==> src/rtl/seq_detector_param_if.sv <==
// Serial-input and result bundle of the parametrised sequence detector.
interface seq_detector_param_if #(
  parameter int MAX_LEN = 8,
  parameter int LEN_W   = 4,
  parameter int CNT_W   = 8
);
  logic               load;
  logic [MAX_LEN-1:0] pattern_in;
  logic [LEN_W-1:0]   len_in;
  logic               overlap_in;
  logic               valid;
  logic               x;
  logic               y;
  logic [CNT_W-1:0]   match_count;

  modport master (
    output load, pattern_in, len_in, overlap_in, valid, x,
    input  y, match_count
  );

  modport slave (
    input  load, pattern_in, len_in, overlap_in, valid, x,
    output y, match_count
  );
endinterface

==> src/rtl/seq_detector_param.sv <==
// Programmable 1..MAX_LEN-bit serial pattern detector with registered Moore flag.
// Define SEQDET_COUNT_EN to build the saturating match counter; otherwise match_count reads 0.
module seq_detector_param #(
  parameter int MAX_LEN = 8,
  parameter int LEN_W   = 4,
  parameter int CNT_W   = 8
) (
  input logic                clk,
  input logic                reset,
  seq_detector_param_if.slave bus
);

  localparam logic [LEN_W-1:0] MAX_LEN_C = LEN_W'(MAX_LEN);

  logic [MAX_LEN-1:0] pat_q, pat_d;
  logic [MAX_LEN-1:0] hist_q, hist_d;
  logic [MAX_LEN-1:0] hist_n_s;
  logic [MAX_LEN-1:0] mask_s;
  logic [LEN_W-1:0]   len_q, len_d;
  logic [LEN_W-1:0]   fill_q, fill_d;
  logic [LEN_W-1:0]   fill_n_s;
  logic               ovl_q, ovl_d;
  logic               y_q, y_d;
  logic               accept_s;
  logic               match_s;

  // Match evaluation on the bit currently presented
  always_comb begin
    accept_s = bus.valid & ~bus.load;
    hist_n_s = {hist_q[MAX_LEN-2:0], bus.x};
    if (fill_q >= MAX_LEN_C) begin
      fill_n_s = MAX_LEN_C;
    end else begin
      fill_n_s = fill_q + LEN_W'(1);
    end
    mask_s = '0;
    for (int i = 0; i < MAX_LEN; i++) begin
      mask_s[i] = (LEN_W'(i) < len_q);
    end
    match_s = (len_q != '0) && (fill_n_s >= len_q) &&
              (((hist_n_s ^ pat_q) & mask_s) == '0);
  end

  // Next-state for configuration and detector state; load outranks an accepted bit
  always_comb begin
    pat_d  = pat_q;
    len_d  = len_q;
    ovl_d  = ovl_q;
    hist_d = hist_q;
    fill_d = fill_q;
    y_d    = y_q;
    if (bus.load) begin
      pat_d  = bus.pattern_in;
      len_d  = (bus.len_in > MAX_LEN_C) ? MAX_LEN_C : bus.len_in;
      ovl_d  = bus.overlap_in;
      hist_d = '0;
      fill_d = '0;
      y_d    = 1'b0;
    end else if (accept_s) begin
      hist_d = hist_n_s;
      y_d    = match_s;
      // Non-overlapping detection restarts the fill so the next match needs len fresh bits
      if (match_s && !ovl_q) begin
        fill_d = '0;
      end else begin
        fill_d = fill_n_s;
      end
    end else begin
      y_d = y_q;
    end
  end

  // State registers
  always_ff @(posedge clk) begin
    if (reset) begin
      pat_q  <= '0;
      len_q  <= MAX_LEN_C;
      ovl_q  <= 1'b0;
      hist_q <= '0;
      fill_q <= '0;
      y_q    <= 1'b0;
    end else begin
      pat_q  <= pat_d;
      len_q  <= len_d;
      ovl_q  <= ovl_d;
      hist_q <= hist_d;
      fill_q <= fill_d;
      y_q    <= y_d;
    end
  end

  assign bus.y = y_q;

`ifdef SEQDET_COUNT_EN
  logic [CNT_W-1:0] cnt_q, cnt_d;

  // Saturating match counter
  always_comb begin
    cnt_d = cnt_q;
    if (bus.load) begin
      cnt_d = '0;
    end else if (accept_s && match_s && (cnt_q != {CNT_W{1'b1}})) begin
      cnt_d = cnt_q + CNT_W'(1);
    end else begin
      cnt_d = cnt_q;
    end
  end

  // Counter register
  always_ff @(posedge clk) begin
    if (reset) begin
      cnt_q <= '0;
    end else begin
      cnt_q <= cnt_d;
    end
  end

  assign bus.match_count = cnt_q;
`else
  assign bus.match_count = '0;
`endif

endmodule

==> src/flat_wrapper.sv <==
// flat-port wrapper written by rule: the top's interface ports become plain ports
module seq_detector_param_flat 
#(
  parameter int MAX_LEN = 8,
  parameter int LEN_W   = 4,
  parameter int CNT_W   = 8
)
  (clk, reset, bus_load, bus_pattern_in, bus_len_in, bus_overlap_in, bus_valid, bus_x, bus_y, bus_match_count);
  seq_detector_param_if #(.MAX_LEN(MAX_LEN), .LEN_W(LEN_W), .CNT_W(CNT_W)) bus_i ();
  input logic clk;
  input logic reset;
  input wire logic [$bits(bus_i.load)-1:0] bus_load;
  input wire logic [$bits(bus_i.pattern_in)-1:0] bus_pattern_in;
  input wire logic [$bits(bus_i.len_in)-1:0] bus_len_in;
  input wire logic [$bits(bus_i.overlap_in)-1:0] bus_overlap_in;
  input wire logic [$bits(bus_i.valid)-1:0] bus_valid;
  input wire logic [$bits(bus_i.x)-1:0] bus_x;
  output wire logic [$bits(bus_i.y)-1:0] bus_y;
  output wire logic [$bits(bus_i.match_count)-1:0] bus_match_count;
  assign bus_i.load = bus_load;
  assign bus_i.pattern_in = bus_pattern_in;
  assign bus_i.len_in = bus_len_in;
  assign bus_i.overlap_in = bus_overlap_in;
  assign bus_i.valid = bus_valid;
  assign bus_i.x = bus_x;
  assign bus_y = bus_i.y;
  assign bus_match_count = bus_i.match_count;
  seq_detector_param #(.MAX_LEN(MAX_LEN), .LEN_W(LEN_W), .CNT_W(CNT_W)) u_core (.clk(clk), .reset(reset), .bus(bus_i));
endmodule
==> config.mk <==
export PLATFORM = asap7
export DESIGN_NAME = seq_detector_param_flat
export DESIGN_NICKNAME = d
export VERILOG_FILES = /design/src/rtl/seq_detector_param_if.sv /design/src/rtl/seq_detector_param.sv /design/src/flat_wrapper.sv
export SDC_FILE = /design/constraint.sdc
export NUM_CORES = 1
export LEC_CHECK = 0
export BUFFER_PORTS_ARGS = -buffer_cell BUFx4_ASAP7_75t_R
export CAP_MARGIN = 10
export CORE_ASPECT_RATIO = 1.2
export CORE_UTILIZATION = 57
export CORNER = WC
export DETAILED_ROUTE_END_ITERATION = 8
export GPL_TIMING_DRIVEN = 0
export PLACE_DENSITY = 0.85
export SYNTH_ARGS = -nofsm -noshare
export SYNTH_HDL_FRONTEND = slang
export SYNTH_SLANG_ARGS = --single-unit
==> constraint.sdc <==
# times in ps, capacitances in fF
create_clock -name clk -period 542 [get_ports clk]
set_clock_uncertainty 5 [all_clocks]
set_input_delay 81.3 -clock clk [delete_from_list [all_inputs] [get_ports clk]]
set_output_delay 81.3 -clock clk [all_outputs]
set_load 5 [all_outputs]
==> run summary, run 1 <==
CTS tree - built
Switch Pwr - 25.0 uW
WL final - 367 um
Worst Reg-to-Reg Cells - 7
fraction of registers with async set/reset - 0%
first-pass GRT wire length - 653 um
Port-buffer cells - 18
Setup crit end kind - register
reg2reg end - u_core.bus.y$_SDFFE_PP0P_
Rows - 25
RSZ-0062 raised after global routing - no
Die H - 8.85 um
Rel. slew slack - 65.0%
crit path time final - 425 ps
Final setup viols - 0
Die Width - 7.71 um
routed wl M3 - 206 um
R2R Path Start - u_core.hist_q[3]$_SDFFE_PP0P_
clock root cell - BUFx2
clock slew at reported path FFs - 75 ps
nets@finish - 221
non-filler cells in the finished layout - 252
gr ovfl total - 0
Combinational Power Share - 21.3%
HPWL after DPL - 297 um
drt pass-1 iters - 2
Lkg Pwr - 0.332 uW
CP Class - reg -> reg
sum of routed wire segments on M2 - 121 um
Worst path max stage delay - 117 ps
final hold vios - 0
DRC - 0
Cell Chain, Critical Path - XNOR2x2 -> AO31x2 -> AND5x1 -> OA21x2 -> AO21x1 -> OA211x2 -> BUFx6f
Top-Level Pins - 27
synthesized area per cell - 0.129 sq um
dpl cells - 248
Syn. warnings - 1
Critical Path Start - u_core.hist_q[3]$_SDFFE_PP0P_
wire per inst - 1.46 um
CP Max Fanout - 5
Inserted Clock Buffers - 3
Mapped Cells - 173
crit share post-route - 78.3%
Setup crit end - u_core.bus.y$_SDFFE_PP0P_
share of layout cells above drive strength 1 - 51.5%
CTS Buffer Depth - 2
gr usage total - 7.36%
fin util - 69.4%
crit start category - register
CTS Sinks - 25
DR vias/cell - 5.83
Setup TNS - 0 ps
register bit count reported by yosys - 25
vias in the first global route - 1572
Post-CTS Resized - 0
GP Congestion - 0.501
setup slack, reg-to-reg - 117 ps
number of diodes - 0
max cap viols - 0
Critical-path top delay cell - DFFHQNx1
Top FF cell, synth - DFFHQNx1
commonest non-fill, non-tap cells in the layout - BUFx2 (31), DFFHQNx1 (25), NAND2x1 (19)
Hold Crit Depth - 2
initial drt markers - 12
number of hold buffers added after cts - 0
initial core utilization - 58.3%
HP Class - in -> reg
Seq/Total Area, Yosys - 32.7%
Seq pwr share - 46.1%
dpl cell area - 25.9 sq um
Area Overhead vs Synth - 19.1%
clock latency on the worst-skew pair - 76 ps
Slew @ Worst Pin - 112 ps
Post-CTS Setup Bufs - 0
Slew Viols, Final - 0
hold_ws - 10.7 ps
ANT nets after route - 0
M4 wire length - 19 um
outcome - completed
largest net degree at the start of global routing - 16
fill count - 209
Clk pwr share - 32.6%
commonest non-fill, non-tap cell in the layout - BUFx2
crit path DAT - 489 ps
Internal - 76.0 uW
P per Cell Area - 3820 nW/um^2
Max VDD drop - 0.00309 V
core box area - 38.3 sq um
Netlist Area Pre-Place - 22.3 sq um
CTS H-tree depth - 1
f_max - 2360 MHz
vias - 1470
switching share of power - 24.7%
Req. time, crit path - 607 ps
full die area - 68.2 sq um
design area - 26.6 sq um
post-synth cell types - 30
layer usage:
metal	share of wire [%]	vias to the layer above	GRT usage (%)
M1	-	614	-
M2	33	769	13.7
M3	56	63	16.5
M4	5.2	24	1.96
M5	5.2	0	3.07
M6	0	0	0
M7	0	-	0
cells by family (layout without fill, tap and decap cells):
| group | after synthesis | in the layout | share of synthesized area [%] |
|---|---|---|---|
| and+or+nand+nor | 42 | 42 | 17.3 |
| DFF | 25 | 25 | 32.7 |
| other | 1 | 8 | 0.196 |
| buffers and inverters | 52 | 74 | 16.7 |
| AOI/OAI and AO/OA | 45 | 45 | 27.4 |
| xor gates and xnor gates | 8 | 8 | 5.75 |
how the worst min path moves through the flow:
| stage | startpoint | end | slack, ps |
|---|---|---|---|
| 2_1_floorplan | reset | u_core.len_q[2]$_SDFFE_PP0P_ | 71 |
| 3_3_place_gp | u_core.fill_q[2]$_SDFFE_PP0P_ | u_core.fill_q[2]$_SDFFE_PP0P_ | 100 |
| 6_report | reset | u_core.len_q[2]$_SDFFE_PP0P_ | 11 |
| 4_1_cts | reset | u_core.len_q[2]$_SDFFE_PP0P_ | 10 |
| 3_5_place_dp | u_core.fill_q[2]$_SDFFE_PP0P_ | u_core.fill_q[2]$_SDFFE_PP0P_ | 105 |
| 5_1_grt | reset | u_core.len_q[2]$_SDFFE_PP0P_ | 8 |
final cells by class:
class	instances	area [sq um]	share of cell area [%]
tap	50	1.46	5.49
tie	8	0.350	1.32
inverter	18	0.802	3.02
sequential	25	7.29	27.4
multi-input combinational	95	11.3	42.4
timing repair buffer	18	1.84	6.92
clock buffer	4	0.656	2.47
buffer	34	2.92	11.0
worst max-delay path: cells and delay by family (launching register included):
kind,cells,cell delay [ps]
compound gates,4,156
xor+xnor,1,54
buf+inv,1,24
flops,1,117
simple gates,1,59
flip-flops by register name (all words and copies together) (netlist names):
signal         count
u_core.ovl_q       1
u_core.fill_q      4
u_core.pat_q       8
u_core.bus.y       1
u_core.hist_q      7
u_core.len_q       4
power groups by stage:
stage	combinational, uW	sequential [uW]	clock, uW
floorplan	17.2	48.1	0
global placement	21.1	48.4	0
detailed placement	21.4	48.4	0
CTS	21.5	46.7	33.1
global route	22.5	46.9	34.0
finish	21.6	46.7	33.1
synth_stat cells (all sizes together), types with 3 or more instances:
master	n	area, sq um
AND2	7	0.612
AND4	3	0.321
AO21	8	0.700
AO31	7	1.63
BUF	34	2.92
DFFHQN	25	7.29
INV	18	0.802
NAND2	19	1.66
NOR2	3	0.262
OA211	18	2.10
OR3	4	0.350
XNOR2	7	1.12
per-stage QoR:
step | power (uW) | setup slack (ps)
3_3_place_gp | 69.5 | 127
3_5_place_dp | 69.9 | 125
2_1_floorplan | 65.3 | 143
6_report | 101 | 117
4_1_cts | 101 | 116
5_1_grt | 103 | 108
(Power assumes the default switching activity.)
==> run 2, diff against run 1 <==
--- a/config.mk
+++ b/config.mk
@@ -8,11 +8,11 @@
 export BUFFER_PORTS_ARGS = -buffer_cell BUFx4_ASAP7_75t_R
 export CAP_MARGIN = 10
 export CORE_ASPECT_RATIO = 1.2
-export CORE_UTILIZATION = 57
+export CORE_UTILIZATION = 51
 export CORNER = WC
 export DETAILED_ROUTE_END_ITERATION = 8
 export GPL_TIMING_DRIVEN = 0
-export PLACE_DENSITY = 0.85
+export PLACE_DENSITY = 0.81
 export SYNTH_ARGS = -nofsm -noshare
 export SYNTH_HDL_FRONTEND = slang
 export SYNTH_SLANG_ARGS = --single-unit
==> constraint.sdc (replaced) <==
# times in ps, capacitances in fF
create_clock -name clk -period 340 [get_ports clk]
set_clock_uncertainty 5 [all_clocks]
set_input_delay 51 -clock clk [delete_from_list [all_inputs] [get_ports clk]]
set_output_delay 51 -clock clk [all_outputs]
set_load 5 [all_outputs]
==> run 2 against run 1 <==
Against the previous run: the flow now finishes with violations (setup timing); non-clock buffer count rose by 16; maximum frequency rose by 7.5%; power rose by 48%; clock power rose by 15%; sequential power rose by 59%; register-to-register slack got worse by 170 ps; cell count rose by 7.1%; core utilization fell by 3.6 points; flip-flop and latch count did not move; largest cell class unchanged.
==> run summary, run 2 (synthesis results as in run 1) <==
outcome - finished with violations
failing checks - setup timing
DR vias/cell - 5.86
share of layout cells above drive strength 1 - 55.0%
Max VDD drop - 0.00155 V
largest net degree at the start of global routing - 15
GP Congestion - 0.501
CP Class - reg -> reg
Rel. slew slack - 66.1%
CTS tree - built
WL final - 405 um
CTS H-tree depth - 1
Slew @ Worst Pin - 109 ps
global routing usage on M2 - 13.5%
clock latency on the worst-skew pair - 76 ps
dpl cell area - 26.0 sq um
crit path DAT - 446 ps
wire per inst - 1.50 um
Largest register FFs - 8
crit share post-route - 116%
P per Cell Area - 5410 nW/um^2
Setup crit end kind - register
ANT nets after route - 0
commonest non-fill, non-tap cell in the layout - BUFx2
first-pass GRT wire length - 686 um
HP Class - in -> reg
CTS Sinks - 25
Die H - 9.24 um
setup slack after layout - -54.9 ps
max cap viols - 0
nets@finish - 237
DRC - 0
crit start category - register
Inserted Clock Buffers - 3
initial drt markers - 65
commonest non-fill, non-tap cells in the layout - BUFx2 (43), DFFHQNx1 (25), NAND2x1 (19)
f_max - 2530 MHz
Rows - 26
top flop regs - u_core.pat_q: 8 flops, u_core.hist_q: 7 flops
core box area - 42.1 sq um
design area - 27.7 sq um
Die Width - 8.04 um
Setup TNS - -256 ps
RSZ-0062 raised after global routing - yes
final hold vios - 0
Tot Pwr - 150 uW
Port-buffer cells - 18
Req. time, crit path - 391 ps
Top-Level Pins - 27
Lkg Pwr - 0.355 uW
non-filler cells in the finished layout - 270
CTS Buffer Depth - 2
Area Overhead vs Synth - 24.2%
drt pass-1 iters - 2
HPWL after DPL - 317 um
Slew Viols, Final - 0
clock root cell - BUFx2
vias in the first global route - 1576
gr usage total - 7.09%
number of diodes - 0
dpl cells - 250
M3 Use GR - 16.4%
gr ovfl total - 0
vias - 1582
crit path time final - 395 ps
full die area - 74.3 sq um
global route hottest layer - M3
register with the most flip-flops - u_core.pat_q
CP Max Fanout - 8
clock slew at reported path FFs - 66 ps
GR Util M4 - 1.75%
Final setup viols - 5
initial core utilization - 53.0%
==> run 2: critical path, cell delays in order, from the launching register on <==
cell	delay [ps]
DFFHQNx1	93
BUFx6f	37
OR2x2	40
AO21x1	32
OA211x2	52
AND4x2	37
BUFx3	33
AO31x2	30
AOI21x1	16
==> run 2: cell type report <==
cell class	count	area, sq um
sequential	25	7.29
inverter	18	0.831
timing repair buffer	36	3.35
buffer	32	2.62
multi-input combinational	95	11.3
fill	235	14.4
tie	8	0.350
tap	52	1.52
clock buffer	4	0.423
==> run 2: power breakdown <==
part	internal [uW]	switching (uW)	total (uW)
Clock	16.9	21.2	38.0
Sequential	71.4	2.71	74.2
Combinational	21.6	15.8	37.6
Total	110	39.7	150
==> run 2: stage by stage <==
stage          hold WS [ps]  setup slack (ps)  util, %
2_1_floorplan          41.1             -57.7        -
3_3_place_gp           79.8             -71.5     61.7
3_5_place_dp           80.0             -75.7     61.7
4_1_cts                3.29             -57.3     65.6
5_1_grt                1.38             -65.8     65.8
6_report               3.30             -54.9     65.8
==> run 2: metal layers <==
metal  up-vias  routed length, um
M1         646                  -
M2         846                135
M3          71                226
M4          19                 25
M5           0                 17
M6           0                  0
M7           -                  0
==> run 2: path summary, 6_finish.rpt <==
path                                   end                     startpoint  slack (ps)  cells past startpoint
max          u_core.fill_q[3]$_SDFFE_PP0P_   u_core.len_q[1]$_SDFFE_PP0P_         -55                      8
min           u_core.len_q[2]$_SDFFE_PP0P_                  bus_len_in[2]           3                      3
max reg2reg  u_core.fill_q[3]$_SDFFE_PP0P_   u_core.len_q[1]$_SDFFE_PP0P_         -55                      8
min reg2reg  u_core.fill_q[2]$_SDFFE_PP0P_  u_core.fill_q[2]$_SDFFE_PP0P_         102                      1
==> run 2: what timing repair did <==
item	in CTS	in global routing
setup endpoints to repair	5	5
endpoints found under the hold margin	1	0
hold buffers	1	0
setup buffers	14	3
gates resized for setup	6	1
pin swaps	10	5
==> run 3, diff against run 2 <==
--- a/config.mk
+++ b/config.mk
@@ -12,7 +12,7 @@
 export CORNER = WC
 export DETAILED_ROUTE_END_ITERATION = 8
 export GPL_TIMING_DRIVEN = 0
-export PLACE_DENSITY = 0.81
+export PLACE_DENSITY = 0.85
 export SYNTH_ARGS = -nofsm -noshare
 export SYNTH_HDL_FRONTEND = slang
 export SYNTH_SLANG_ARGS = --single-unit
==> run 3 against run 2 <==
Against the previous run: the run still ends with setup timing unresolved; routed wire length down 4.2%; setup slack lost 10 ps; clock power rose by 37%; die area unchanged; non-clock buffer count grew 4; cell count rose by 1.5%; core utilization rose by 1.7 points; critical path depth did not move; count of clock-buffer cells in the layout is the same; global-route usage fell by 0.33 points; largest cell class unchanged.
==> run summary, run 3 (synthesis results as in run 1) <==
register with the most flip-flops - u_core.pat_q
DRC - 0
nets@finish - 241
crit share post-route - 119%
CP Class - reg -> reg
RSZ-0062 raised after global routing - yes
outcome - finished with violations
drt pass-1 iters - 2
Lkg Pwr - 0.374 uW
Die Width - 8.04 um
M4 wire length - 22 um
global route hottest layer - M3
f_max - 2470 MHz
Inserted Clock Buffers - 3
fin util - 67.6%
vias - 1562
non-filler cells in the finished layout - 274
global routing usage on M2 - 13.2%
Setup crit end kind - register
CTS Sinks - 25
largest net degree at the start of global routing - 16
HP Class - in -> reg
setup slack after layout - -65.0 ps
CTS tree - built
crit start category - register
clock latency on the worst-skew pair - 74 ps
Setup TNS - -292 ps
sum of routed wire segments on M2 - 137 um
max cap viols - 0
dpl cell area - 26.0 sq um
Area Overhead vs Synth - 27.5%
first-pass GRT wire length - 656 um
wire per inst - 1.42 um
gr ovfl total - 0
CP Max Fanout - 3
P per Cell Area - 5780 nW/um^2
ANT nets after route - 0
Req. time, crit path - 392 ps
Placement Setup Slack - -76.8 ps
Slew Viols, Final - 0
CTS H-tree depth - 1
share of layout cells above drive strength 1 - 55.9%
M3 Use GR - 15.6%
full die area - 74.3 sq um
crit path time final - 405 ps
Port-buffer cells - 18
Max VDD drop - 0.00250 V
initial drt markers - 36
number of diodes - 0
Rows - 26
commonest non-fill, non-tap cell in the layout - BUFx2
design area - 28.4 sq um
CTS Buffer Depth - 2
clock root cell - BUFx2
vias in the first global route - 1539
commonest non-fill, non-tap cells in the layout - BUFx2 (43), DFFHQNx1 (25), NAND2x1 (19)
HPWL after DPL - 277 um
final hold vios - 0
initial core utilization - 53.0%
DR vias/cell - 5.70
core box area - 42.1 sq um
WL final - 388 um
GP Congestion - 0.490
GR Util M4 - 1.69%
clock slew at reported path FFs - 66 ps
Die H - 9.24 um
Slew @ Worst Pin - 115 ps
failing checks - setup timing
routed wl M3 - 213 um
Largest register FFs - 8
gr usage total - 6.76%
Final setup viols - 5
Rel. slew slack - 64.0%
Top-Level Pins - 27
top flop regs - u_core.pat_q: 8 flops, u_core.hist_q: 7 flops
crit path DAT - 457 ps
dpl cells - 250
## run 3: per-stage QoR
step | hold WS, ps | total power, uW
floorplan | 41.1 | 104
global placement | 81.1 | 111
detailed placement | 81.1 | 111
CTS | 5.42 | 164
global route | 4.29 | 168
finish | 5.71 | 164
## run 3: final cells by class
class | instances | area, sq um
inverters | 18 | 0.802
flip-flops and latches | 25 | 7.29
multi-input cells | 95 | 11.4
well taps | 52 | 1.52
fillers | 211 | 13.6
clock buffers | 4 | 0.656
repair buffers | 38 | 3.47
tie cells | 8 | 0.350
plain buffers | 34 | 2.92
## run 3: repair_timing
| item | CTS | global route |
|---|---|---|
| endpoints found under the setup margin | 5 | 5 |
| setup buffers | 17 | 2 |
| pin swaps | 5 | 2 |
| gates resized for setup | 5 | 2 |
| endpoints found under the hold margin | 1 | 0 |
| hold buffers | 1 | 0 |
## run 3: power breakdown
part	internal [uW]	switching (uW)	total, uW
Sequential	71.5	2.65	74.2
Clock	30.3	21.7	52.0
Combinational	22.1	15.7	38.1
## run 3: worst paths after layout
check	to	cells past startpoint	slack (ps)	startpoint
worst max-delay path	u_core.fill_q[1]$_SDFFE_PP0P_	8	-65	u_core.len_q[2]$_SDFFE_PP0P_
worst min-delay path	u_core.len_q[2]$_SDFFE_PP0P_	3	6	bus_len_in[2]
worst min register to register	u_core.fill_q[2]$_SDFFE_PP0P_	1	104	u_core.fill_q[2]$_SDFFE_PP0P_
worst max register to register	u_core.fill_q[1]$_SDFFE_PP0P_	8	-65	u_core.len_q[2]$_SDFFE_PP0P_
## run 3: metal layers
layer,share of wire (%),vias up
M5,3.6,0
M6,0,0
M3,55,68
M1,-,654
M2,35,818
M4,5.7,22
M7,0,-
## run 3: worst max-delay path, stage by stage (launching register included)
cell and delay (ps):
DFFHQNx1 100, BUFx3 40, AND2x4 31, AO21x1 31, OA211x2 53, AND4x2 32
BUFx3 30, AO32x1 47, NAND2x1 18
